**src/rtl/wash_pkg.sv**
```systemverilog
// Shared types and defaults for the wash cycle sequencer: state codes,
// phase duration defaults and the terminal-count helper.
package wash_pkg;

  localparam int unsigned TIMER_W         = 32;
  localparam int unsigned FILL_SEC_DEF    = 120;
  localparam int unsigned WASH_SEC_DEF    = 300;
  localparam int unsigned RINSE_SEC_DEF   = 120;
  localparam int unsigned SPIN_SEC_DEF    = 60;
  localparam int unsigned CYC_PER_SEC_DEF = 1;

  typedef enum logic [2:0] {
    ST_IDLE  = 3'd0,
    ST_FILL  = 3'd1,
    ST_WASH  = 3'd2,
    ST_RINSE = 3'd3,
    ST_SPIN  = 3'd4,
    ST_DONE  = 3'd5
  } state_e;

  // Last timer value of a phase; a zero-length phase still lasts one cycle.
  function automatic logic [TIMER_W-1:0] phase_tc(input int unsigned sec,
                                                  input int unsigned cps);
    logic [TIMER_W-1:0] n;
    n = TIMER_W'(sec * cps);
    if (n == TIMER_W'(0)) n = TIMER_W'(1);
    return n - TIMER_W'(1);
  endfunction

endpackage

```
**src/rtl/wash_cycle_sequencer_if.sv**
```systemverilog
// Control and status bundle between the machine front panel and the sequencer.
interface wash_cycle_sequencer_if;

  logic       coin_in;
  logic       double_wash;
  logic       timer_pause;
  logic [2:0] state_o;
  logic       fill_valve;
  logic       wash_motor;
  logic       spin_motor;
  logic       wash_done;

  modport master (
    output coin_in, double_wash, timer_pause,
    input  state_o, fill_valve, wash_motor, spin_motor, wash_done
  );

  modport slave (
    input  coin_in, double_wash, timer_pause,
    output state_o, fill_valve, wash_motor, spin_motor, wash_done
  );

endinterface

```
**src/rtl/phase_timer.sv**
```systemverilog
// Phase duration counter: counts unfrozen cycles and flags the terminal one.
module phase_timer
  import wash_pkg::*;
(
  input  logic               clk,
  input  logic               rst_n,
  input  logic               clear,
  input  logic               freeze,
  input  logic [TIMER_W-1:0] tc,
  output logic               phase_end
);

  logic [TIMER_W-1:0] cnt_q, cnt_d;

  always_comb begin
    cnt_d = cnt_q;
    if (clear)        cnt_d = '0;
    else if (!freeze) cnt_d = cnt_q + TIMER_W'(1);
  end

  always_ff @(posedge clk or negedge rst_n) begin
    if (!rst_n) cnt_q <= '0;
    else        cnt_q <= cnt_d;
  end

  // A frozen terminal count must not advance the phase.
  assign phase_end = (cnt_q == tc) && !freeze;

endmodule

```
**src/rtl/wash_cycle_sequencer.sv**
```systemverilog
// Coin-operated wash cycle controller: FILL, WASH, RINSE (optionally twice),
// SPIN with pause, then a one-cycle DONE.
module wash_cycle_sequencer
  import wash_pkg::*;
#(
  parameter int unsigned FILL_SEC    = FILL_SEC_DEF,
  parameter int unsigned WASH_SEC    = WASH_SEC_DEF,
  parameter int unsigned RINSE_SEC   = RINSE_SEC_DEF,
  parameter int unsigned SPIN_SEC    = SPIN_SEC_DEF,
  parameter int unsigned CYC_PER_SEC = CYC_PER_SEC_DEF
) (
  input  logic                  clk,
  input  logic                  Counter_RST,
  wash_cycle_sequencer_if.slave bus
);

  localparam logic [TIMER_W-1:0] TC_FILL  = phase_tc(FILL_SEC,  CYC_PER_SEC);
  localparam logic [TIMER_W-1:0] TC_WASH  = phase_tc(WASH_SEC,  CYC_PER_SEC);
  localparam logic [TIMER_W-1:0] TC_RINSE = phase_tc(RINSE_SEC, CYC_PER_SEC);
  localparam logic [TIMER_W-1:0] TC_SPIN  = phase_tc(SPIN_SEC,  CYC_PER_SEC);

  state_e             state_q, state_d;
  logic               dw_flag_q, dw_flag_d;
  logic               pass_cnt_q, pass_cnt_d;
  logic [TIMER_W-1:0] tc_c;
  logic               timed_c;
  logic               timer_clear_c;
  logic               timer_freeze_c;
  logic               phase_end;

  // Terminal count of the current phase, from registered state only.
  always_comb begin
    tc_c    = '0;
    timed_c = 1'b1;
    case (state_q)
      ST_FILL:  tc_c = TC_FILL;
      ST_WASH:  tc_c = TC_WASH;
      ST_RINSE: tc_c = TC_RINSE;
      ST_SPIN:  tc_c = TC_SPIN;
      default:  timed_c = 1'b0;
    endcase
  end

  assign timer_freeze_c = (state_q == ST_SPIN) && bus.timer_pause;

  always_comb begin
    state_d    = state_q;
    dw_flag_d  = dw_flag_q;
    pass_cnt_d = pass_cnt_q;
    case (state_q)
      ST_IDLE: begin
        if (bus.coin_in) begin
          state_d    = ST_FILL;
          dw_flag_d  = bus.double_wash;
          pass_cnt_d = 1'b0;
        end
      end
      ST_FILL:  if (phase_end) state_d = ST_WASH;
      ST_WASH:  if (phase_end) state_d = ST_RINSE;
      ST_RINSE: begin
        if (phase_end) begin
          if (dw_flag_q && !pass_cnt_q) begin
            state_d    = ST_WASH;
            pass_cnt_d = 1'b1;
          end else begin
            state_d = ST_SPIN;
          end
        end
      end
      ST_SPIN:  if (phase_end) state_d = ST_DONE;
      ST_DONE:  state_d = ST_IDLE;
      default:  state_d = ST_IDLE;
    endcase
  end

  // Restart the timer on every state entry; park it at zero in untimed states.
  assign timer_clear_c = (state_d != state_q) || !timed_c;

  always_ff @(posedge clk or negedge Counter_RST) begin
    if (!Counter_RST) begin
      state_q    <= ST_IDLE;
      dw_flag_q  <= 1'b0;
      pass_cnt_q <= 1'b0;
    end else begin
      state_q    <= state_d;
      dw_flag_q  <= dw_flag_d;
      pass_cnt_q <= pass_cnt_d;
    end
  end

  phase_timer u_timer (
    .clk       (clk),
    .rst_n     (Counter_RST),
    .clear     (timer_clear_c),
    .freeze    (timer_freeze_c),
    .tc        (tc_c),
    .phase_end (phase_end)
  );

  assign bus.state_o    = 3'(state_q);
  assign bus.fill_valve = (state_q == ST_FILL);
  assign bus.wash_motor = (state_q == ST_WASH) || (state_q == ST_RINSE);
  assign bus.spin_motor = (state_q == ST_SPIN) && !bus.timer_pause;
  assign bus.wash_done  = (state_q == ST_DONE);

endmodule

```
**src/flat_wrapper.sv**
```systemverilog
// flat-port wrapper written by rule: the top's interface ports become plain ports
module wash_cycle_sequencer_flat import wash_pkg::*;
#(
  parameter int unsigned FILL_SEC    = FILL_SEC_DEF,
  parameter int unsigned WASH_SEC    = WASH_SEC_DEF,
  parameter int unsigned RINSE_SEC   = RINSE_SEC_DEF,
  parameter int unsigned SPIN_SEC    = SPIN_SEC_DEF,
  parameter int unsigned CYC_PER_SEC = CYC_PER_SEC_DEF
)
  (clk, Counter_RST, bus_coin_in, bus_double_wash, bus_timer_pause, bus_state_o, bus_fill_valve, bus_wash_motor, bus_spin_motor, bus_wash_done);
  wash_cycle_sequencer_if bus_i ();
  input  logic clk;
  input  logic Counter_RST;
  input wire logic [$bits(bus_i.coin_in)-1:0] bus_coin_in;
  input wire logic [$bits(bus_i.double_wash)-1:0] bus_double_wash;
  input wire logic [$bits(bus_i.timer_pause)-1:0] bus_timer_pause;
  output wire logic [$bits(bus_i.state_o)-1:0] bus_state_o;
  output wire logic [$bits(bus_i.fill_valve)-1:0] bus_fill_valve;
  output wire logic [$bits(bus_i.wash_motor)-1:0] bus_wash_motor;
  output wire logic [$bits(bus_i.spin_motor)-1:0] bus_spin_motor;
  output wire logic [$bits(bus_i.wash_done)-1:0] bus_wash_done;
  assign bus_i.coin_in = bus_coin_in;
  assign bus_i.double_wash = bus_double_wash;
  assign bus_i.timer_pause = bus_timer_pause;
  assign bus_state_o = bus_i.state_o;
  assign bus_fill_valve = bus_i.fill_valve;
  assign bus_wash_motor = bus_i.wash_motor;
  assign bus_spin_motor = bus_i.spin_motor;
  assign bus_wash_done = bus_i.wash_done;
  wash_cycle_sequencer #(.FILL_SEC(FILL_SEC), .WASH_SEC(WASH_SEC), .RINSE_SEC(RINSE_SEC), .SPIN_SEC(SPIN_SEC), .CYC_PER_SEC(CYC_PER_SEC)) u_core (.clk(clk), .Counter_RST(Counter_RST), .bus(bus_i));
endmodule
```
**config.mk**
```make
export PLATFORM = ihp-sg13g2
export DESIGN_NAME = wash_cycle_sequencer_flat
export DESIGN_NICKNAME = d
export VERILOG_FILES = /design/src/rtl/wash_pkg.sv /design/src/rtl/wash_cycle_sequencer_if.sv /design/src/rtl/phase_timer.sv /design/src/rtl/wash_cycle_sequencer.sv /design/src/flat_wrapper.sv
export SDC_FILE = /design/constraint.sdc
export NUM_CORES = 1
export LEC_CHECK = 0
export ABC_CLOCK_PERIOD_IN_PS = 1300
export BUFFER_PORTS_ARGS = -buffer_cell sg13g2_buf_2
export CAP_MARGIN = 20
export CORE_MARGIN = 20
export CORE_UTILIZATION = 45
export DETAILED_ROUTE_END_ITERATION = 12
export GPL_ROUTABILITY_DRIVEN = 0
export PLACE_DENSITY = 0.71
export SYNTH_ARGS = -nofsm -noshare
export SYNTH_HDL_FRONTEND = slang
export SYNTH_SLANG_ARGS = --single-unit
```
**constraint.sdc**
```tcl
create_clock -name clk -period 1.3 [get_ports clk]
set_input_delay 0.13 -clock clk [delete_from_list [all_inputs] [get_ports clk]]
set_output_delay 0.13 -clock clk [all_outputs]
set_load 0.1 [all_outputs]
```
==> results of run 1 <==
-- per-layer routing --
layer	track usage (%)	up-vias	routed length (um)
Metal3	8.80	55	3020
Metal1	-	998	-
Metal4	0	5	240
Metal5	0	-	24
Metal2	14.0	826	3610
-- metrics by stage --
| stage | cells | setup slack (ns) | TNS [ns] | total power, mW | utilization [%] |
|---|---|---|---|---|---|
| 4_1_cts | 315 | -0.00853 | -0.00853 | 2.12 | 55.3 |
| 6_report | 323 | -0.00354 | -0.00888 | 2.10 | 57.7 |
| 2_1_floorplan | 225 | -0.206 | -6.30 | 1.52 | - |
| 5_1_grt | 323 | -0.0863 | -2.58 | 2.17 | 57.7 |
| 3_3_place_gp | 299 | -0.00613 | -0.0135 | 1.54 | 53.1 |
| 3_5_place_dp | 299 | -0.0214 | -0.0399 | 1.54 | 53.1 |
-- what timing repair did --
action                     CTS  global route
pin swaps                    1            12
setup buffers                0             8
setup endpoints to repair   24            33
resized for setup            3            16
-- critical path, delay by kind of cell (launching register included) --
| family | cells | cell delay, ns |
|---|---|---|
| compound gates | 2 | 0.23 |
| flops | 1 | 0.20 |
| buf+inv | 2 | 0.17 |
| simple gates | 4 | 0.57 |
-- power groups by stage --
stage	Combinational (mW)	Sequential, mW	Clock, mW
CTS	0.0250	1.50	0.595
floorplan	0.000726	1.52	0
finish	0.0241	1.50	0.579
detailed placement	0.0250	1.52	0
global route	0.0267	1.50	0.642
global placement	0.0244	1.52	0
-- cells in the mapped netlist, types with 4 or more instances --
master    instances
dfrbpq_1         37
nor2_2           30
nand2_1          19
xor2_1           17
nand4_1          16
xnor2_1          14
nand3_1           9
nor2_1            8
nor3_1            8
inv_1             7
and3_1            6
o21ai_1           6
nor4_1            5
a21o_1            4
a21oi_1           4
and2_1            4
-- worst max-delay path by stage --
stage | to | slack, ns | startpoint
floorplan | u_core.u_timer.cnt_q[13]$_DFFE_PN0P_ | -0.21 | u_core.bus.state_o[0]$_DFF_PN0_
finish | u_core.u_timer.cnt_q[24]$_DFFE_PN0P_ | -0.004 | u_core.u_timer.cnt_q[16]$_DFFE_PN0P_
CTS | u_core.bus.state_o[2]$_DFF_PN0_ | -0.009 | u_core.u_timer.cnt_q[9]$_DFFE_PN0P_
global route | u_core.u_timer.cnt_q[24]$_DFFE_PN0P_ | -0.09 | u_core.u_timer.cnt_q[9]$_DFFE_PN0P_
detailed placement | u_core.bus.state_o[2]$_DFF_PN0_ | -0.02 | u_core.u_timer.cnt_q[9]$_DFFE_PN0P_
global placement | u_core.bus.state_o[2]$_DFF_PN0_ | -0.006 | u_core.u_timer.cnt_q[9]$_DFFE_PN0P_
-- sequential cells by signal (all words and copies together), names as in the netlist --
register	count
u_core.bus.state_o	3
u_core.pass_cnt_q	1
u_core.u_timer.cnt_q	32
u_core.dw_flag_q	1
-- area by class of cell --
| class | instances | area [sq um] | area share, % |
|---|---|---|---|
| multi-input combinational | 174 | 1980 | 40.2 |
| sequential | 37 | 1830 | 37.1 |
| timing repair buffer | 89 | 904 | 18.3 |
| clock buffer | 13 | 160 | 3.24 |
| inverter | 7 | 38.1 | 0.774 |
| clock inverter | 3 | 16.3 | 0.332 |
-- cell families (layout without fill, tap and decap cells) --
group / Yosys count / after routing
flops: 37 / 37
simple gates: 123 / 123
xor+xnor: 31 / 31
compound gates: 17 / 17
mux: 3 / 3
buf+inv: 14 / 112
==> results.cfg, run 1 <==
[status]
status = finished, violations left
violations = negative setup slack

[pwr]
switching_share_pct = 14.3
seqPwrFrac_pct = 71.3
clkPwrFrac_pct = 27.5
power_leakage_nw = 254
internal_power_mw = 1.80
p_per_area_nw_per_um2 = 427
vdd_drop_max_uv = 4500
comb_power_share_pct = 1.1
p_sw_uw = 301

[yosys]
ys_seq_area_share_pct = 45.2
synth_seq_cells = 37
synth_simple_gate_area_share_pct = 31.5
postSynthAreaPerCell_sq_um = 17.8
synth-xor-area-share_pct = 11.2
syn_area_sq_um = 4010
synth_compound_gate_area_share_pct = 4.61
synth_top_area_share_pct = 45.2
synthCells = 225
yosysTopAreaCell = dfrbpq_1
synth.area.mux_share_pct = 1.36
synth_nets = 230
synth_area_leaders = dfrbpq_1 (45%), nor2_2 (8.1%), xor2_1 (6.2%), xnor2_1 (5.1%), nand4_1 (4.3%)
synth_comb_area_leader = simple AND/OR/NAND/NOR gates
synthDistinctLibCells = 34
synth-main-ff-cell = dfrbpq_1
yosys_warnings = 1

[timing]
drv_fanout = 0
fin_worst_skew_ns = 0.0102
tightest_slew_ns = 0.230
timing.fmax_mhz = 767
finalSetupViolCount = 6
final_max_slew_viol_count = 0
rsz0062_at_grt = yes
relSlewSlack_pct = 90.8
fin_crit_sh_pct = 100
fin_crit_ns = 1.30
finalHoldViolCount = 0
fin_ws_ns = -0.00354
hold_ws_ns = 0.0906

[worst_setup_path]
worstPathArrival_ns = 1.41
crit_path_frequent_cell = nor4_2
critPathRequiredTime_ns = 1.41
end_kind = register
r2r_cells = 8
crit_type = register to register
reg2reg_from = u_core.u_timer.cnt_q[16]$_DFFE_PN0P_
r2r_slack_ns = -0.004
cp-start-kind = register
worstPathCellList = nor4_2, and3_1, nand4_1, nor4_2, a21o_2, buf_8, buf_16, a21oi_2
critPathMaxFanout = 5
slowest_stage = dfrbpq_2
slowest_delay_ns = 0.20
reg2reg_to = u_core.u_timer.cnt_q[24]$_DFFE_PN0P_

[drt]
drtIter0Drc = 117
num_vias = 1884
ant_nets = 0
post-route-drc-count = 0
wl_per_cell_um = 21.3
drt-total-wl_mm = 6.90
drt-pass1-iter-count = 4
routed_via_density = 5.83

[clock_network]
clock_path_buffers = 2
root_buffer = buf_4
cts_hold_buffers = 0
htree_levels = 3
clk_latency_ns = 0.23
cts_made_buffers = 9
cts_tree = done
clkSinkCount = 37
cts.reportedPaths.clkPinSlew_ns = 0.05

[hold_path]
hold_start = bus_double_wash
hold_class = input pin to register
worst_hold_path.endpoint = u_core.dw_flag_q$_DFFE_PN0P_
holdPathStages = 2

[placed_design]
place_area_sq_um = 4530
dp_hpwl_mm = 5.23
port_buffers = 11

[floorplanning]
die_y_um = 134
die-area_sq_um = 18100
io_pins = 12
tap_cells = 0
die_w_um = 134
rows = 24
start_util_pct = 47.0
core_sq_um = 8530

[final_layout]
final_cell_mix = buf_1 (66), nor2_2 (32), dfrbpq_1 (28), nand2_1 (19), buf_2 (18)
mostFrequentLayoutCell = buf_1
area_growth_pct = 22.7
drive_gt1_share_pct = 28.2
fillCellCount = 466
antennaDiodeCount = 0
finalInstanceArea_sq_um = 4920
fin_nets = 323

[global_route]
grt_overflow = 0
grt_usage_pct = 5.54
grt_max_degree = 9
antenna_found_initial = 0
grt_pass1_wl_mm = 11.1
first_global_vias = 1952

[run]
max_cap_violations = 0
Note: power is estimated with default switching activity, not from simulation.
==> inputs of run 2 (changes only) <==
Settings changed: BUFFER_PORTS_ARGS -buffer_cell sg13g2_buf_2 to unset, DONT_BUFFER_PORTS set to 1, PLACE_DENSITY 0.71 to 0.7.
==> run 2 against run 1 <==
  * The flow finishes with violations (negative hold slack, max-fanout violations, negative setup slack)
  * Critical path depth up 2
  * Via count shrank 0.42%
  * Count of clock-buffer cells in the layout is the same
==> results.cfg, run 2 (synthesis gave the netlist of run 1 again) <==
[drt]
routed_via_density = 5.77
drtIter0Drc = 122
wl_per_cell_um = 23.4
drt-total-wl_mm = 7.60
num_vias = 1876
route.metal3.wl_mm = 3.16
ant_nets = 0
drt-pass1-iter-count = 4
dr_wl_metal4_um = 213
wl_metal2_mm = 4.22
post-route-drc-count = 0

[final_layout]
instances_no_fill = 325
fillCellCount = 450
fin_nets = 325
final_cell_mix = buf_1 (70), nor2_2 (34), dfrbpq_1 (29), nand2_1 (19), xor2_1 (17)
antennaDiodeCount = 0
largest_reg_flops = 32
area_growth_pct = 25.4
mostFrequentLayoutCell = buf_1
finalInstanceArea_sq_um = 5030
register_area_sq_um = 1830
drive_gt1_share_pct = 28.3
multi_input_area_sq_um = 2040
top_register = u_core.u_timer.cnt_q

[global_route]
grt_overflow = 0
antenna_found_initial = 0
grt_max_degree = 38
grt_usage_pct = 5.86
first_global_vias = 1958
grt_pass1_wl_mm = 11.7

[timing]
fin_crit_sh_pct = 113
fin_crit_ns = 1.46
finalSetupViolCount = 13
final_max_slew_viol_count = 0
relSlewSlack_pct = 80.5
fin_ws_ns = -0.164
hold_ws_ns = -0.00260
drv_fanout = 1
fin_worst_skew_ns = 0.00736
rsz0062_at_grt = yes
tightest_slew_ns = 0.490
timing.fmax_mhz = 683
finalHoldViolCount = 5

[clock_network]
clk_latency_ns = 0.23
cts.reportedPaths.clkPinSlew_ns = 0.05
clock_path_buffers = 2
htree_levels = 3
clkSinkCount = 37
root_buffer = buf_4
cts_tree = done
cts_made_buffers = 9

[worst_setup_path]
worstPathArrival_ns = 1.59
critPathMaxFanout = 3
crit_type = register to register
critPathRequiredTime_ns = 1.42
end_kind = register
cp-start-kind = register

[pwr]
vdd_drop_max_uv = 3670
power_leakage_nw = 251
p_per_area_nw_per_um2 = 416
power_mw = 2.09

[placed_design]
port_buffers = 0
dp_cells = 290
dp_hpwl_mm = 5.30
place_area_sq_um = 4490
pre_cts_ws_ns = -0.0878

[floorplanning]
die_w_um = 134
die-area_sq_um = 18100
tap_cells = 0
rows = 24
die_y_um = 134
io_pins = 12
core_sq_um = 8530
start_util_pct = 47.0

[status]
status = finished, violations left
violations = negative hold slack, max-fanout violations, negative setup slack

[run]
max_cap_violations = 0

[hold_path]
hold_class = input pin to asynchronous set/reset pin
[run 2: changes by cell type in the layout (fill, tap and decap cells not counted), sizes merged]
| cell | previous run | this run |
|---|---|---|
| dlygate4sd3 | 0 | 3 |
| buf | 102 | 101 |
[run 2: power breakdown]
group,switching (mW),internal (mW)
sequential,0,1.50
combinational,0.00700,0.00540
clock,0.284,0.295
total,0.291,1.80
[run 2: routing by layer]
layer / part of all wire, % / up-vias / global-route usage, %
Metal3: 42 / 42 / 8.94
Metal2: 56 / 827 / 15.0
Metal1: - / 1007 / -
Metal4: 2.8 / 0 / 0.292
Metal5: 0 / - / 0
[run 2: area by class of cell]
| cell class | instances | share of cell area [%] |
|---|---|---|
| Multi-Input combinational cell | 174 | 40.5 |
| Clock buffer | 13 | 3.17 |
| Clock inverter | 3 | 0.325 |
| Inverter | 7 | 0.757 |
| Timing Repair Buffer | 91 | 18.9 |
| Sequential cell | 37 | 36.3 |
[run 2: final timing paths]
| kind | slack, ns | cells past startpoint | to | from |
|---|---|---|---|---|
| max in group asynchronous | 0.57 | 1 | u_core.u_timer.cnt_q[27]$_DFFE_PN0P_ | Counter_RST |
| min in group clk | 0.03 | 1 | u_core.dw_flag_q$_DFFE_PN0P_ | bus_double_wash |
| hold / removal | -0.003 | 0 | u_core.u_timer.cnt_q[24]$_DFFE_PN0P_ | Counter_RST |
| hold reg to reg | 0.29 | 2 | u_core.pass_cnt_q$_DFFE_PN0P_ | u_core.pass_cnt_q$_DFFE_PN0P_ |
| setup / recovery | -0.16 | 10 | u_core.u_timer.cnt_q[31]$_DFFE_PN0P_ | u_core.u_timer.cnt_q[13]$_DFFE_PN0P_ |
| setup reg to reg | -0.16 | 10 | u_core.u_timer.cnt_q[31]$_DFFE_PN0P_ | u_core.u_timer.cnt_q[13]$_DFFE_PN0P_ |
[run 2: critical path: stages (launching register included)]
cell	delay, ns
dfrbpq_2	0.20
buf_2	0.08
nand4_1	0.14
buf_1	0.12
nor4_2	0.16
nand4_1	0.14
buf_2	0.12
buf_1	0.08
nor4_2	0.11
xnor2_1	0.16
nor2_2	0.05
[run 2: metrics by stage]
step           utilization, %  setup TNS (ns)
2_1_floorplan               -           -6.30
3_3_place_gp             52.6          -0.641
3_5_place_dp             52.6           -1.19
4_1_cts                  57.1          -0.271
5_1_grt                  58.9           -2.99
6_report                 58.9          -0.911
[run 2: timing repair]
| item | in CTS | in global routing |
|---|---|---|
| hold buffers | 0 | 3 |
| setup buffers | 11 | 7 |
| endpoints found under the hold margin | 0 | 13 |
| gates resized for setup | 15 | 13 |
| pin swaps | 15 | 23 |
| setup endpoints to repair | 34 | 34 |
| gates cloned | 0 | 0 |
